[src/rtl/decimal_counter_core.sv]
// Decade counter core: a divide-by-2 section (Qa) and a divide-by-5 section
// (Qd,Qc,Qb) clocked together on the falling edge of CP1_n. CP2_n is a
// synchronous enable for the divide-by-5 section. Tying CP2_n to Qa outside
// the block turns {Qd,Qc,Qb,Qa} into a BCD counter that steps once per edge.
// R9 (set-to-9) outranks R0 (clear), and both outrank counting. Both are
// sampled on the clock edge only, so there is no asynchronous path.
module decimal_counter_core (
  input  logic CP1_n,
  input  logic R0_1,
  input  logic R0_2,
  input  logic R9_1,
  input  logic R9_2,
  input  logic CP2_n,
  output logic Qa,
  output logic Qb,
  output logic Qc,
  output logic Qd
);

  logic       r0_req;
  logic       r9_req;
  logic       qa_q;
  logic       qa_d;
  logic [2:0] cnt5_q;   // {Qd,Qc,Qb}
  logic [2:0] cnt5_d;

  assign r0_req = R0_1 & R0_2;
  assign r9_req = R9_1 & R9_2;

  // Free-running next count for both sections; reset and set are applied in the register.
  always_comb begin
    // NOTE: every combinational output gets a default first so no path can infer a latch.
    qa_d   = ~qa_q;
    cnt5_d = cnt5_q;
    if (CP2_n) begin
      case (cnt5_q)
        3'd0:    cnt5_d = 3'd1;
        3'd1:    cnt5_d = 3'd2;
        3'd2:    cnt5_d = 3'd3;
        3'd3:    cnt5_d = 3'd4;
        default: cnt5_d = 3'd0;  // 4 wraps; unused 5..7 recover to 0
      endcase
    end
  end

  // State update on CP1_n falling edge; set-to-9 wins over clear, both win over counting.
  always_ff @(negedge CP1_n) begin
    // NOTE: sequential state uses non-blocking assignments so every flop samples pre-edge values.
    // R9 is tested first so that an unknown R0 cannot disturb a set-to-9.
    if (r9_req) begin
      qa_q   <= 1'b1;
      cnt5_q <= 3'b100;
    end else if (r0_req) begin
      qa_q   <= 1'b0;
      cnt5_q <= 3'b000;
    end else begin
      qa_q   <= qa_d;
      cnt5_q <= cnt5_d;
    end
  end

  // Outputs come straight from the flops.
  assign Qa = qa_q;
  assign Qb = cnt5_q[0];
  assign Qc = cnt5_q[1];
  assign Qd = cnt5_q[2];

endmodule

[config.mk]
export PLATFORM = ihp-sg13g2
export DESIGN_NAME = decimal_counter_core
export DESIGN_NICKNAME = d
export VERILOG_FILES = /design/src/rtl/decimal_counter_core.sv
export SDC_FILE = /design/constraint.sdc
export NUM_CORES = 1
export LEC_CHECK = 0
export BUFFER_PORTS_ARGS = -buffer_cell sg13g2_buf_1
export CORE_AREA = 18 18 81 84
export CTS_BUF_LIST = sg13g2_buf_4 sg13g2_buf_8
export CTS_CLUSTER_SIZE = 6
export DETAILED_ROUTE_END_ITERATION = 10
export DIE_AREA = 0 0 99 102
export SKIP_CTS_REPAIR_TIMING = 1
export SYNTH_ARGS = -nofsm -noshare
export SYNTH_HDL_FRONTEND = slang
export SYNTH_SLANG_ARGS = --single-unit
export TNS_END_PERCENT = 1
[constraint.sdc]
create_clock -name CP1_n -period 0.8 [get_ports CP1_n]
set_input_delay 0.16 -clock CP1_n [delete_from_list [all_inputs] [get_ports CP1_n]]
set_output_delay 0.16 -clock CP1_n [all_outputs]
set_load 0.01 [all_outputs]
==> results of run 1 <==
-- layer usage --
metal,share of wire,vias up,global-route usage
Metal1,-,126,-
Metal2,0.48,77,0.0259
Metal3,0.52,0,0.0308
Metal4,0,0,0
Metal5,0,-,0
-- worst register-to-register path: stages (launching register included) --
cell and delay (ns):
dfrbpq_2 0.18, buf_1 0.09, nand3b_1 0.13, or2_1 0.13
a21oi_2 0.05
-- through the flow --
stage / TNS [ns] / util / worst slack (ns)
floorplan: -0.349 / - / -0.140
global placement: -0.916 / 0.126 / -0.249
detailed placement: -0.965 / 0.126 / -0.262
CTS: -1.05 / 0.141 / -0.214
global route: -1.03 / 0.167 / -0.212
finish: -0.824 / 0.167 / -0.189
-- final timing paths --
check            start   endpoint
min                 Qa         Qa
max          cnt5_q[1]         Qc
max reg2reg  cnt5_q[2]  cnt5_q[1]
min reg2reg         Qa         Qa
-- power groups by stage --
stage | logic, uW | registers, uW | clock network, uW
2_1_floorplan | 26.1 | 304 | 25.8
3_3_place_gp | 65.6 | 296 | 25.8
3_5_place_dp | 66.9 | 297 | 25.8
4_1_cts | 67.6 | 295 | 237
5_1_grt | 105 | 301 | 256
6_report | 94.6 | 299 | 234
-- cell usage after synthesis, drive strengths merged --
| cell | n |
|---|---|
| nand2 | 5 |
| dfrbpq | 4 |
| inv | 2 |
| a22oi | 1 |
| tiehi | 1 |
| nor2 | 1 |
| nand2b | 1 |
| or2 | 1 |
| o21ai | 3 |
| mux2 | 1 |
| nand3b | 1 |
| a21oi | 1 |
| nor2b | 1 |
-- flip-flops by register name, summed over array words and instances (netlist names) --
name,cells
Qa,1
cnt5_q,3
-- layout make-up --
| cell class | count | area, um2 | area share |
|---|---|---|---|
| Clock buffer | 3 | 43.5 | 0.0652 |
| Clock inverter | 4 | 21.8 | 0.0326 |
| Inverter | 1 | 5.44 | 0.00815 |
| Multi-Input combinational cell | 16 | 161 | 0.242 |
| Sequential cell | 4 | 200 | 0.299 |
| Tie cell | 4 | 29.0 | 0.0435 |
| Timing Repair Buffer | 16 | 207 | 0.310 |
-- cells by family after synthesis --
kind of cell	Yosys count	share of synthesized area
AOI/OAI and AO/OA	5	0.143
buffers and inverters	2	0.0296
muxes	1	0.0493
other	1	0.0197
DFF	4	0.532
and+or+nand+nor	10	0.227
==> results, run 1 <==
- After the first detailed-routing iteration, the DRC count stood at 26.
- Data on the critical path is required at its endpoint by 0.64 ns.
- The share of cells above drive strength 1 is 0.292.
- The number of nets with antenna violations after detailed routing is 0.
- At the end of routability-driven placement, the weighted congestion stood at 0.472.
- The number of different library cells used by synthesis comes to 13.
- The share of total power dissipated in sequential elements is 0.477.
- The relative contribution of combinational cells to total power is 0.151.
- Across all hold checks on the routed design, the worst slack comes to 0.335 ns.
- Entering global routing, the biggest net connects 5 pins.
- The Metal3 routed wirelength is 464 um.
- The flip-flop and latch count after synthesis is 4.
- The number of antenna violations at the first check in global routing was 0.
- The number of max-fanout violations in the final report was 0.
- At the later pin of the worst-skew pair, clock insertion delay measures 0.16 ns.
- The type of destination of the critical path is a primary output.
- The minimum setup slack among reg-to-reg paths is 0.09 ns.
- The number of vias per cell after detailed routing is 4.23.
- The areal power density over the cells is 940 nW/um2.
- Wires add up to 884 um.
- The cell class contributing the biggest share of worst-path delay is flip-flops.
- Averaged over all synthesized cells, the footprint is 16.0 um2.
- The placed cell count is 42.
- The worst slew slack as a fraction of its limit is 0.957.
- The final antenna diode count is 0.
- The final reports fail on negative setup slack.
- The floorplan has 17 rows.
- The floorplan core area is 4010 um2.
- The root buffer cell chosen for the clock tree is buf_4.
- The clock tree buffer depth is 2.
- The number of cell instances on the worst register-to-register path is 4.
- The total number of cells along the worst setup path is 1.
- Sorting the synthesized cells by area gives the leading types as dfrbpq_1 (53%), nand2_1 (9.9%), o21ai_1 (7.4%).
- By startpoint and endpoint, the worst setup path is classified as flip-flop to primary output.
- Max-cap violations in this run came to 0.
- The slowest cell on the critical path is dfrbpq_2.
- The area after detailed placement is 506 um2.
- The worst setup path is launched from a flip-flop.
- The via count of the first global-routing pass is 229.
- The switching share of total power is 0.198.
- Setup violations remaining at the end of the flow were counted as 7.
- The filler cell count in the final layout is 304.
- The area of the mapped netlist is 368 um2.
- The sequential share of the synthesized area is 0.532.
- Measured along the x axis, the die boundary spans 99 um.
- The slew of the pin with the lowest slew margin is 0.107 ns.
- CTS built an H-tree with a depth of 1.
- The critical path goes through buf_8.
- The detailed-routing iteration count for the pre-antenna-repair pass is 2.
- The number of clock sinks seen by CTS is 4.
- The number of buffers and inverters on the critical path is 1.
- The reported leakage power is 0.211 uW.
- Compared with the post-synthesis result, the final layout area differs by 81.3%.
- The global-route wire length before repair is 1.37 mm.
- The setup slack after layout is -0.189 ns.
- The data arrival time of the worst path is 0.83 ns.
- Across the routed clock network, the largest skew measured is 0.00182 ns.
- The max-slew violation count is 0.
- For this run, the number of Yosys warnings is 1.
- The largest single stage delay on the critical path is 0.19 ns.
- Setup repair after global routing could not meet its margin everywhere.
- The biggest area contributor in the post-synthesis netlist is dfrbpq_1.
- After detailed routing, the average wire length per cell comes to 18.4 um.
- The floorplan step defined a die boundary enclosing 10100 um2.
- The total DRC errors in the routed layout is 0.
- The height of the die is 102 um.
- The post-layout net count is 56.
- The most common cell after layout, fill and taps aside is buf_1.
- Clock-pin slew was measured on the worst setup and hold paths at 0.02 ns.
- Synthesis handed over a netlist of 23 instances.
- The final cell area excluding filler cells is 668 um2.
- The worst hold path depth is 2.
- Input and output buffers added on the ports amount to 9.
- Summing internal, switching and leakage power gives 627 uW.
- The detailed router put a total of 420 um of wire on Metal2.
- The final hold violation count was 0.
- The internal cell power is 503 uW.
- Leaving out fill and tap cells, the most frequent cells in the layout are buf_1 (10), inv_1 (5), tiehi (4), nand2_1 (4).
- In the global route stage, overall resource usage came out at 0.0144.
- The flow ran to the end, but the final reports show violations.
- The wire length on Metal4 is 0 um.
- The CTS tree is done.
- For this run, the number of standard cells in the final layout without fillers is 48.
- The routed layout has 203 vias.
- The highest net fanout along the worst path is 2.
- 10 I/O pins were placed.
- Across the VDD grid, the largest voltage drop is 5900 uV.
- The overflow left after global routing is 0.
- Across the placement rows, the number of tap cells is 0.
- The number of clock buffers added by TritonCTS is 3.
- In this run the power spent charging and discharging nets is 124 uW.
- The share of synthesized area in the top cell type comes to 0.532.
- The worst hold-check path type is flip-flop to flip-flop.
- The share of total power dissipated in the clock network is 0.373.
- For this configuration, the core starts out at a cell density of 0.0919.
Note: power is estimated with default switching activity, not from simulation.
==> inputs of run 2 (changes only) <==
PLACE_DENSITY_LB_ADDON = 0.25   (was unset)
==> results, run 2 (synthesis gave the netlist of run 1 again) <==
- The terminating pin of the worst hold path is Qa (unchanged).
- The count of buffers inserted at the top-level ports is 9 (unchanged).
- Unrepaired setup endpoints after global routing: true (unchanged).
- The pre-CTS setup slack came to -0.257 ns (was -0.262 ns).
- The worst hold path depth came to 2 (unchanged).
- The reported leakage power is 0.212 uW (was 0.211 uW).
- The initial core utilization came to 0.0919 (unchanged).
- The cell class contributing the biggest share of worst-path delay is flip-flops (unchanged).
- The post-synthesis to final-layout area growth is 58.6% (was 81.3%).
- The clock slew at the register clock pins of the worst setup and hold paths is 0.03 ns (was 0.02 ns).
- The highest net fanout along the worst path is 2 (unchanged).
- The die span in x is 99 um (unchanged).
- The routability congestion estimate came to 0.454 (was 0.472).
- The Metal3 routed wirelength came to 412 um (was 464 um).
- The type of destination of the critical path is a primary output (unchanged).
- The register with the most flip-flops is cnt5_q (unchanged).
- The filler-free cell count of the finished design is 49 (was 48).
- The areal power density over the cells is 1020 nW/um2 (was 940 nW/um2).
- The number of nets with antenna violations after detailed routing is 0 (unchanged).
- The count of pins on the block boundary came to 10 (unchanged).
- The post-layout net count is 57 (was 56).
- The final antenna diode count is 0 (unchanged).
- The data arrival time of the worst path came to 0.82 ns (was 0.83 ns).
- The number of max-fanout violations in the final report is 0 (unchanged).
- The critical path class is flip-flop to primary output (unchanged).
- The global routing usage summed across all routing layers was 0.0134 (was 0.0144).
- The via count of the first global-routing pass was 197 (was 229).
- The category of the worst setup path launch point is a flip-flop (unchanged).
- Outcome: finished with violations (unchanged).
- The wire length on Metal4 is 0 um (unchanged).
- Detailed placement finished with a half-perimeter wire length of 696 um.
- The worst path required time is 0.64 ns (about the same).
- The number of clock sinks seen by CTS is 4 (unchanged).
- The number of antenna violations at the first check in global routing is 0 (unchanged).
- Most used cells in the layout excluding fill and tap cells: buf_1 (11), buf_2 (6), nand2_1 (5), inv_1 (5) (was buf_1 (10), inv_1 (5), tiehi (4), nand2_1 (4)).
- Cells along the critical path: buf_2 (was buf_8).
- The floorplan core area is 4010 um2 (unchanged).
- The worst-case clock skew came to 0.00120 ns (was 0.00182 ns).
- The total DRC errors in the routed layout is 0 (unchanged).
- The overflow left after global routing is 0 (unchanged).
- The sum of routed wire segments on Metal2 was 391 um (was 420 um).
- The height of the die is 102 um (unchanged).
- The worst hold slack after final layout is 0.340 ns (was 0.335 ns).
- The number of H-tree branching levels was 1 (unchanged).
- The delay of the slowest cell on the worst path is 0.18 ns (was 0.19 ns).
- The filler cell count in the final layout was 314 (was 304).
- The global-route wire length before repair was 1.20 mm (was 1.37 mm).
- The number of cell instances on the worst register-to-register path is 4 (unchanged).
- The worst slew slack as a fraction of its limit came to 0.962 (was 0.957).
- The combined buffer and inverter count along the critical path is 1 (unchanged).
- The die outline area is 10100 um2 (unchanged).
- The clock root buffer is buf_4 (unchanged).
- The number of max-capacitance violations reported is 0 (unchanged).
- The most common cell after layout, fill and taps aside is buf_1 (unchanged).
- The slew of the pin with the lowest slew margin was 0.0960 ns (was 0.107 ns).
- The final hold violation count is 0 (unchanged).
- The peak supply drop is 4750 uV (was 5900 uV).
- The clock tree buffer depth is 2 (unchanged).
- The number of design-rule violations left by the first detailed-router iteration is 10 (was 26).
- The worst hold-check path type is flip-flop to flip-flop (unchanged).
- The final routed wirelength across all metal layers is 803 um (was 884 um).
- The detail-routed net length per standard cell is 16.4 um (was 18.4 um).
- The flip-flop count of the largest register, all copies and words added is 3 (unchanged).
- Violations in the final reports: negative setup slack (unchanged).
- The launch instance of the worst min-delay path is Qa (unchanged).
- The placed cell count is 43 (was 42).
- The number of buffers created by CTS was 3 (unchanged).
- The final-report setup violation count is 7 (unchanged).
- The total number of vias is 199 (was 203).
- The slowest cell on the critical path is dfrbpq_1 (was dfrbpq_2).
- The launching point of the worst reg2reg path is cnt5_q[0] (was cnt5_q[2]).
- The total number of placement rows is 17 (unchanged).
- The setup slack after layout is -0.183 ns (was -0.189 ns).
- The clock latency on the worst-skew pair is 0.16 ns (about the same).
- The CTS tree is done (unchanged).
- The largest net degree at the start of global routing came to 5 (unchanged).
- The worst reg2reg path endpoint is cnt5_q[1] (unchanged).
- The detailed-routing iteration count for the pre-antenna-repair pass is 2 (unchanged).
- The number of vias per cell after detailed routing is 4.06 (was 4.23).
- The max-slew violation count was 0 (unchanged).
- The tap cell count is 0 (unchanged).
- The share of cells above drive strength 1 is 0.204 (was 0.292).
- The minimum setup slack among reg-to-reg paths is 0.10 ns (was 0.09 ns).
## run 2: layer usage
| metal | track usage | vias up | share of wire |
|---|---|---|---|
| Metal1 | - | 128 | - |
| Metal2 | 0.0226 | 71 | 0.49 |
| Metal3 | 0.0297 | 0 | 0.51 |
| Metal4 | 0 | 0 | 0 |
| Metal5 | 0 | - | 0 |
## run 2: cell type report
cell class | count | area, um2 | share of cell area
Sequential cell | 4 | 196 | 0.335
Multi-Input combinational cell | 16 | 154 | 0.264
Timing Repair Buffer | 17 | 134 | 0.230
Clock buffer | 3 | 43.5 | 0.0745
Tie cell | 4 | 29.0 | 0.0497
Clock inverter | 4 | 21.8 | 0.0373
Inverter | 1 | 5.44 | 0.00932
## run 2: report_power, final
group / internal [uW] / switching (uW)
sequential: 291 / 4.26
combinational: 37.2 / 33.2
clock: 152 / 79.7
## run 2: worst max path at each step
stage               cells after the start      start  slack [ns]   endpoint
floorplan                               3      CP2_n       -0.14  cnt5_q[1]
global placement                        4      CP2_n       -0.26  cnt5_q[1]
detailed placement                      4      CP2_n       -0.26  cnt5_q[1]
CTS                                     1  cnt5_q[1]       -0.20         Qc
global route                            1         Qa       -0.21         Qa
finish                                  1  cnt5_q[0]       -0.18         Qb
## run 2: stage by stage
| stage | utilization | power (uW) | setup TNS, ns | instance area (um2) |
|---|---|---|---|---|
| 2_1_floorplan | - | 356 | -0.349 | 390 |
| 6_report | 0.146 | 597 | -0.853 | 584 |
| 5_1_grt | 0.146 | 638 | -1.06 | 584 |
| 3_3_place_gp | 0.129 | 391 | -0.934 | 515 |
| 3_5_place_dp | 0.129 | 391 | -0.952 | 515 |
| 4_1_cts | 0.143 | 599 | -1.02 | 575 |
==> inputs of run 3 (changes only) <==
ABC_AREA = 1   (was unset)
==> results, run 3 <==
- Outcome: finished with violations (unchanged).
- Violations in the final reports: negative setup slack (unchanged).
- The warning count from the yosys run is 1 (unchanged).
- The number of nets with antenna violations after detailed routing is 0 (unchanged).
- The count of buffers inserted at the top-level ports is 9 (unchanged).
- The mean post-synth cell area is 14.4 um2 (was 16.0 um2).
- The final antenna diode count is 0 (unchanged).
- The die outline area was 10100 um2 (unchanged).
- The combined buffer and inverter count along the critical path is 1 (unchanged).
- The launching point of the worst reg2reg path was cnt5_q[1] (was cnt5_q[0]).
- The worst hold-check path type is flip-flop to flip-flop (unchanged).
- The count of mapped cells out of synthesis came to 26 (was 23).
- The number of antenna violations at the first check in global routing came to 0 (unchanged).
- The critical path class is flip-flop to primary output (unchanged).
- The peak supply drop came to 2880 uV (was 4750 uV).
- The sum of routed wire segments on Metal2 is 412 um (was 391 um).
- The final hold violation count is 0 (unchanged).
- The total number of vias is 207 (was 199).
- The slowest cell on the critical path is dfrbpq_2 (was dfrbpq_1).
- The worst-case clock skew is 0.00328 ns (was 0.00120 ns).
- Most used cells in the layout excluding fill and tap cells: inv_1 (8), buf_1 (8), buf_2 (5) (was buf_1 (11), buf_2 (6), nand2_1 (5), inv_1 (5)).
- The height of the die is 102 um (unchanged).
- Unrepaired setup endpoints after global routing: true (unchanged).
- The die span in x is 99 um (unchanged).
- The number of design-rule violations left by the first detailed-router iteration came to 9 (was 10).
- The worst reg2reg path endpoint is cnt5_q[2] (was cnt5_q[1]).
- The sequential share of the synthesized area is 0.522 (was 0.532).
- The overflow left after global routing is 0 (unchanged).
- The flip-flop count of the largest register, all copies and words added was 3 (unchanged).
- The number of H-tree branching levels is 1 (unchanged).
- The largest net degree at the start of global routing is 6 (was 5).
- The post-synthesis to final-layout area growth is 58.0% (was 58.6%).
- The number of max-fanout violations in the final report was 0 (unchanged).
- The highest net fanout along the worst path is 2 (unchanged).
- The Metal3 routed wirelength is 391 um (was 412 um).
- The wire length on Metal4 is 0 um (unchanged).
- The minimum setup slack among reg-to-reg paths is 0.14 ns (was 0.10 ns).
- The number of clock sinks seen by CTS is 4 (unchanged).
- The number of cell instances on the worst register-to-register path is 6 (was 4).
- The most frequently used cell type in the post-synthesis netlist was inv_1 (was nand2_1).
- Cells along the critical path: buf_8 (was buf_2).
- The type of destination of the critical path is a primary output (unchanged).
- The share of cells above drive strength 1 is 0.306 (was 0.204).
- The pre-CTS setup slack is -0.235 ns (was -0.257 ns).
- The detailed-routing iteration count for the pre-antenna-repair pass is 4 (was 2).
- The worst slew slack as a fraction of its limit is 0.969 (was 0.962).
- The register with the most flip-flops was cnt5_q (unchanged).
- The routability congestion estimate is 0.451 (was 0.454).
- The global routing usage summed across all routing layers is 0.0134 (unchanged).
- The CTS tree was done (unchanged).
- The total DRC errors in the routed layout is 0 (unchanged).
- The post-layout net count came to 57 (unchanged).
- The tap cell count is 0 (unchanged).
- The total number of cells along the worst setup path is 1 (unchanged).
- The category of the worst setup path launch point is a flip-flop (unchanged).
- The total negative setup slack is -0.731 ns (was -0.853 ns).
- The final-report setup violation count was 5 (was 7).
- The slew of the pin with the lowest slew margin is 0.0789 ns (was 0.0960 ns).
- The areal power density over the cells came to 1040 nW/um2 (was 1020 nW/um2).
- The delay of the slowest cell on the worst path is 0.19 ns (was 0.18 ns).
- The reported leakage power is 0.213 uW (was 0.212 uW).
- The data arrival time of the worst path came to 0.82 ns (about the same).
- The unique cell type count in the Yosys netlist is 10 (was 13).
- The global-route wire length before repair came to 1.30 mm (was 1.20 mm).
- The area of the mapped netlist is 376 um2 (was 368 um2).
- The total number of placement rows was 17 (unchanged).
- The via count of the first global-routing pass is 217 (was 197).
- The initial core utilization is 0.0937 (was 0.0919).
- The floorplan core area is 4010 um2 (unchanged).
- The clock latency on the worst-skew pair is 0.16 ns (about the same).
- The filler cell count in the final layout came to 309 (was 314).
- The area fraction of the dominant cell type after synthesis is 0.522 (was 0.532).
- The clock root buffer was buf_4 (unchanged).
- The number of vias per cell after detailed routing is 4.22 (was 4.06).
- The critical path endpoint was Qa (was Qb).
- Top post-synthesis cells by count: inv_1 (5), dfrbpq_1 (4), nand2_1 (4), nand3_1 (4), nand2_2 (3) (was nand2_1 (5), dfrbpq_1 (4), o21ai_1 (3)).
- The setup slack after layout is -0.182 ns (was -0.183 ns).
- The flip-flop and latch count after synthesis is 4 (unchanged).
- The final routed wirelength across all metal layers is 804 um (was 803 um).
- The number of buffers created by CTS was 3 (unchanged).
- The worst setup path startpoint was Qa (was cnt5_q[0]).
- The count of pins on the block boundary came to 10 (unchanged).
- The detail-routed net length per standard cell is 16.4 um (about the same).
- The max-slew violation count is 0 (unchanged).
- The clock slew at the register clock pins of the worst setup and hold paths is 0.02 ns (was 0.03 ns).
- The biggest area consumer among synthesized cells is dfrbpq_1 (unchanged).
- The number of max-capacitance violations reported came to 0 (unchanged).
- The clock tree buffer depth is 2 (unchanged).
- The worst path required time was 0.64 ns (about the same).
- Top cells by area, synth: dfrbpq_1 (52%), nand3_1 (9.7%), nand2_2 (8.7%) (was dfrbpq_1 (53%), nand2_1 (9.9%), o21ai_1 (7.4%)).
- The cell class contributing the biggest share of worst-path delay is flip-flops (unchanged).
- The dominant synthesized flop cell was dfrbpq_1 (unchanged).
==> run 3: cell types whose count changed after synthesis, moves of 2 or more <==
cell	before	now
nand2_2	0	3
nand3_1	0	4
o21ai_1	3	1
inv_1	2	5
==> run 3: where the power goes <==
group | switching [uW] | internal [uW] | total [uW]
Clock | 79.5 | 152 | 231
Combinational | 39.6 | 43.3 | 83.0
Sequential | 6.35 | 297 | 304
Total | 125 | 492 | 618
==> run 3: worst min-delay path by stage <==
stage	slack (ns)	cells after the start	end	startpoint
after floorplan	0.29	1	Qa	Qa
after global placement	0.33	2	Qa	Qa
after detailed placement	0.33	2	Qa	Qa
after CTS	0.35	2	Qa	Qa
after global routing	0.38	2	Qa	Qa
final	0.36	2	Qa	Qa
==> run 3: per-layer routing <==
layer / GRT usage / up-vias / share of wire
Metal1: - / 126 / -
Metal2: 0.0259 / 81 / 0.51
Metal3: 0.0271 / 0 / 0.49
Metal4: 0 / 0 / 0
Metal5: 0 / - / 0
==> run 3: kinds of logic after synthesis <==
| kind of cell | Yosys count | share of synthesized area |
|---|---|---|
| XOR/XNOR | 1 | 0.0386 |
| AND/OR/NAND/NOR | 13 | 0.300 |
| AO/OA/AOI/OAI | 2 | 0.0483 |
| buffers and inverters | 5 | 0.0725 |
| flip-flops | 4 | 0.522 |
| other | 1 | 0.0193 |
==> run 3: cell type report <==
type                            count  area, um2  area share
Inverter                            4       21.8      0.0367
Sequential cell                     4        198       0.333
Clock inverter                      4       21.8      0.0367
Tie cell                            4       29.0      0.0489
Timing Repair Buffer               14        127       0.214
Clock buffer                        3       43.5      0.0734
Multi-Input combinational cell     16        152       0.257
==> run 3: through the flow <==
step                utilization  cell area [um2]  hold slack, ns  cells  total power (uW)
floorplan                     -              397           0.287     29               362
global placement          0.123              492           0.331     42               397
detailed placement        0.123              492           0.329     42               396
CTS                       0.138              552           0.349     48               607
global route              0.148              593           0.377     49               659
finish                    0.148              593           0.361     49               618
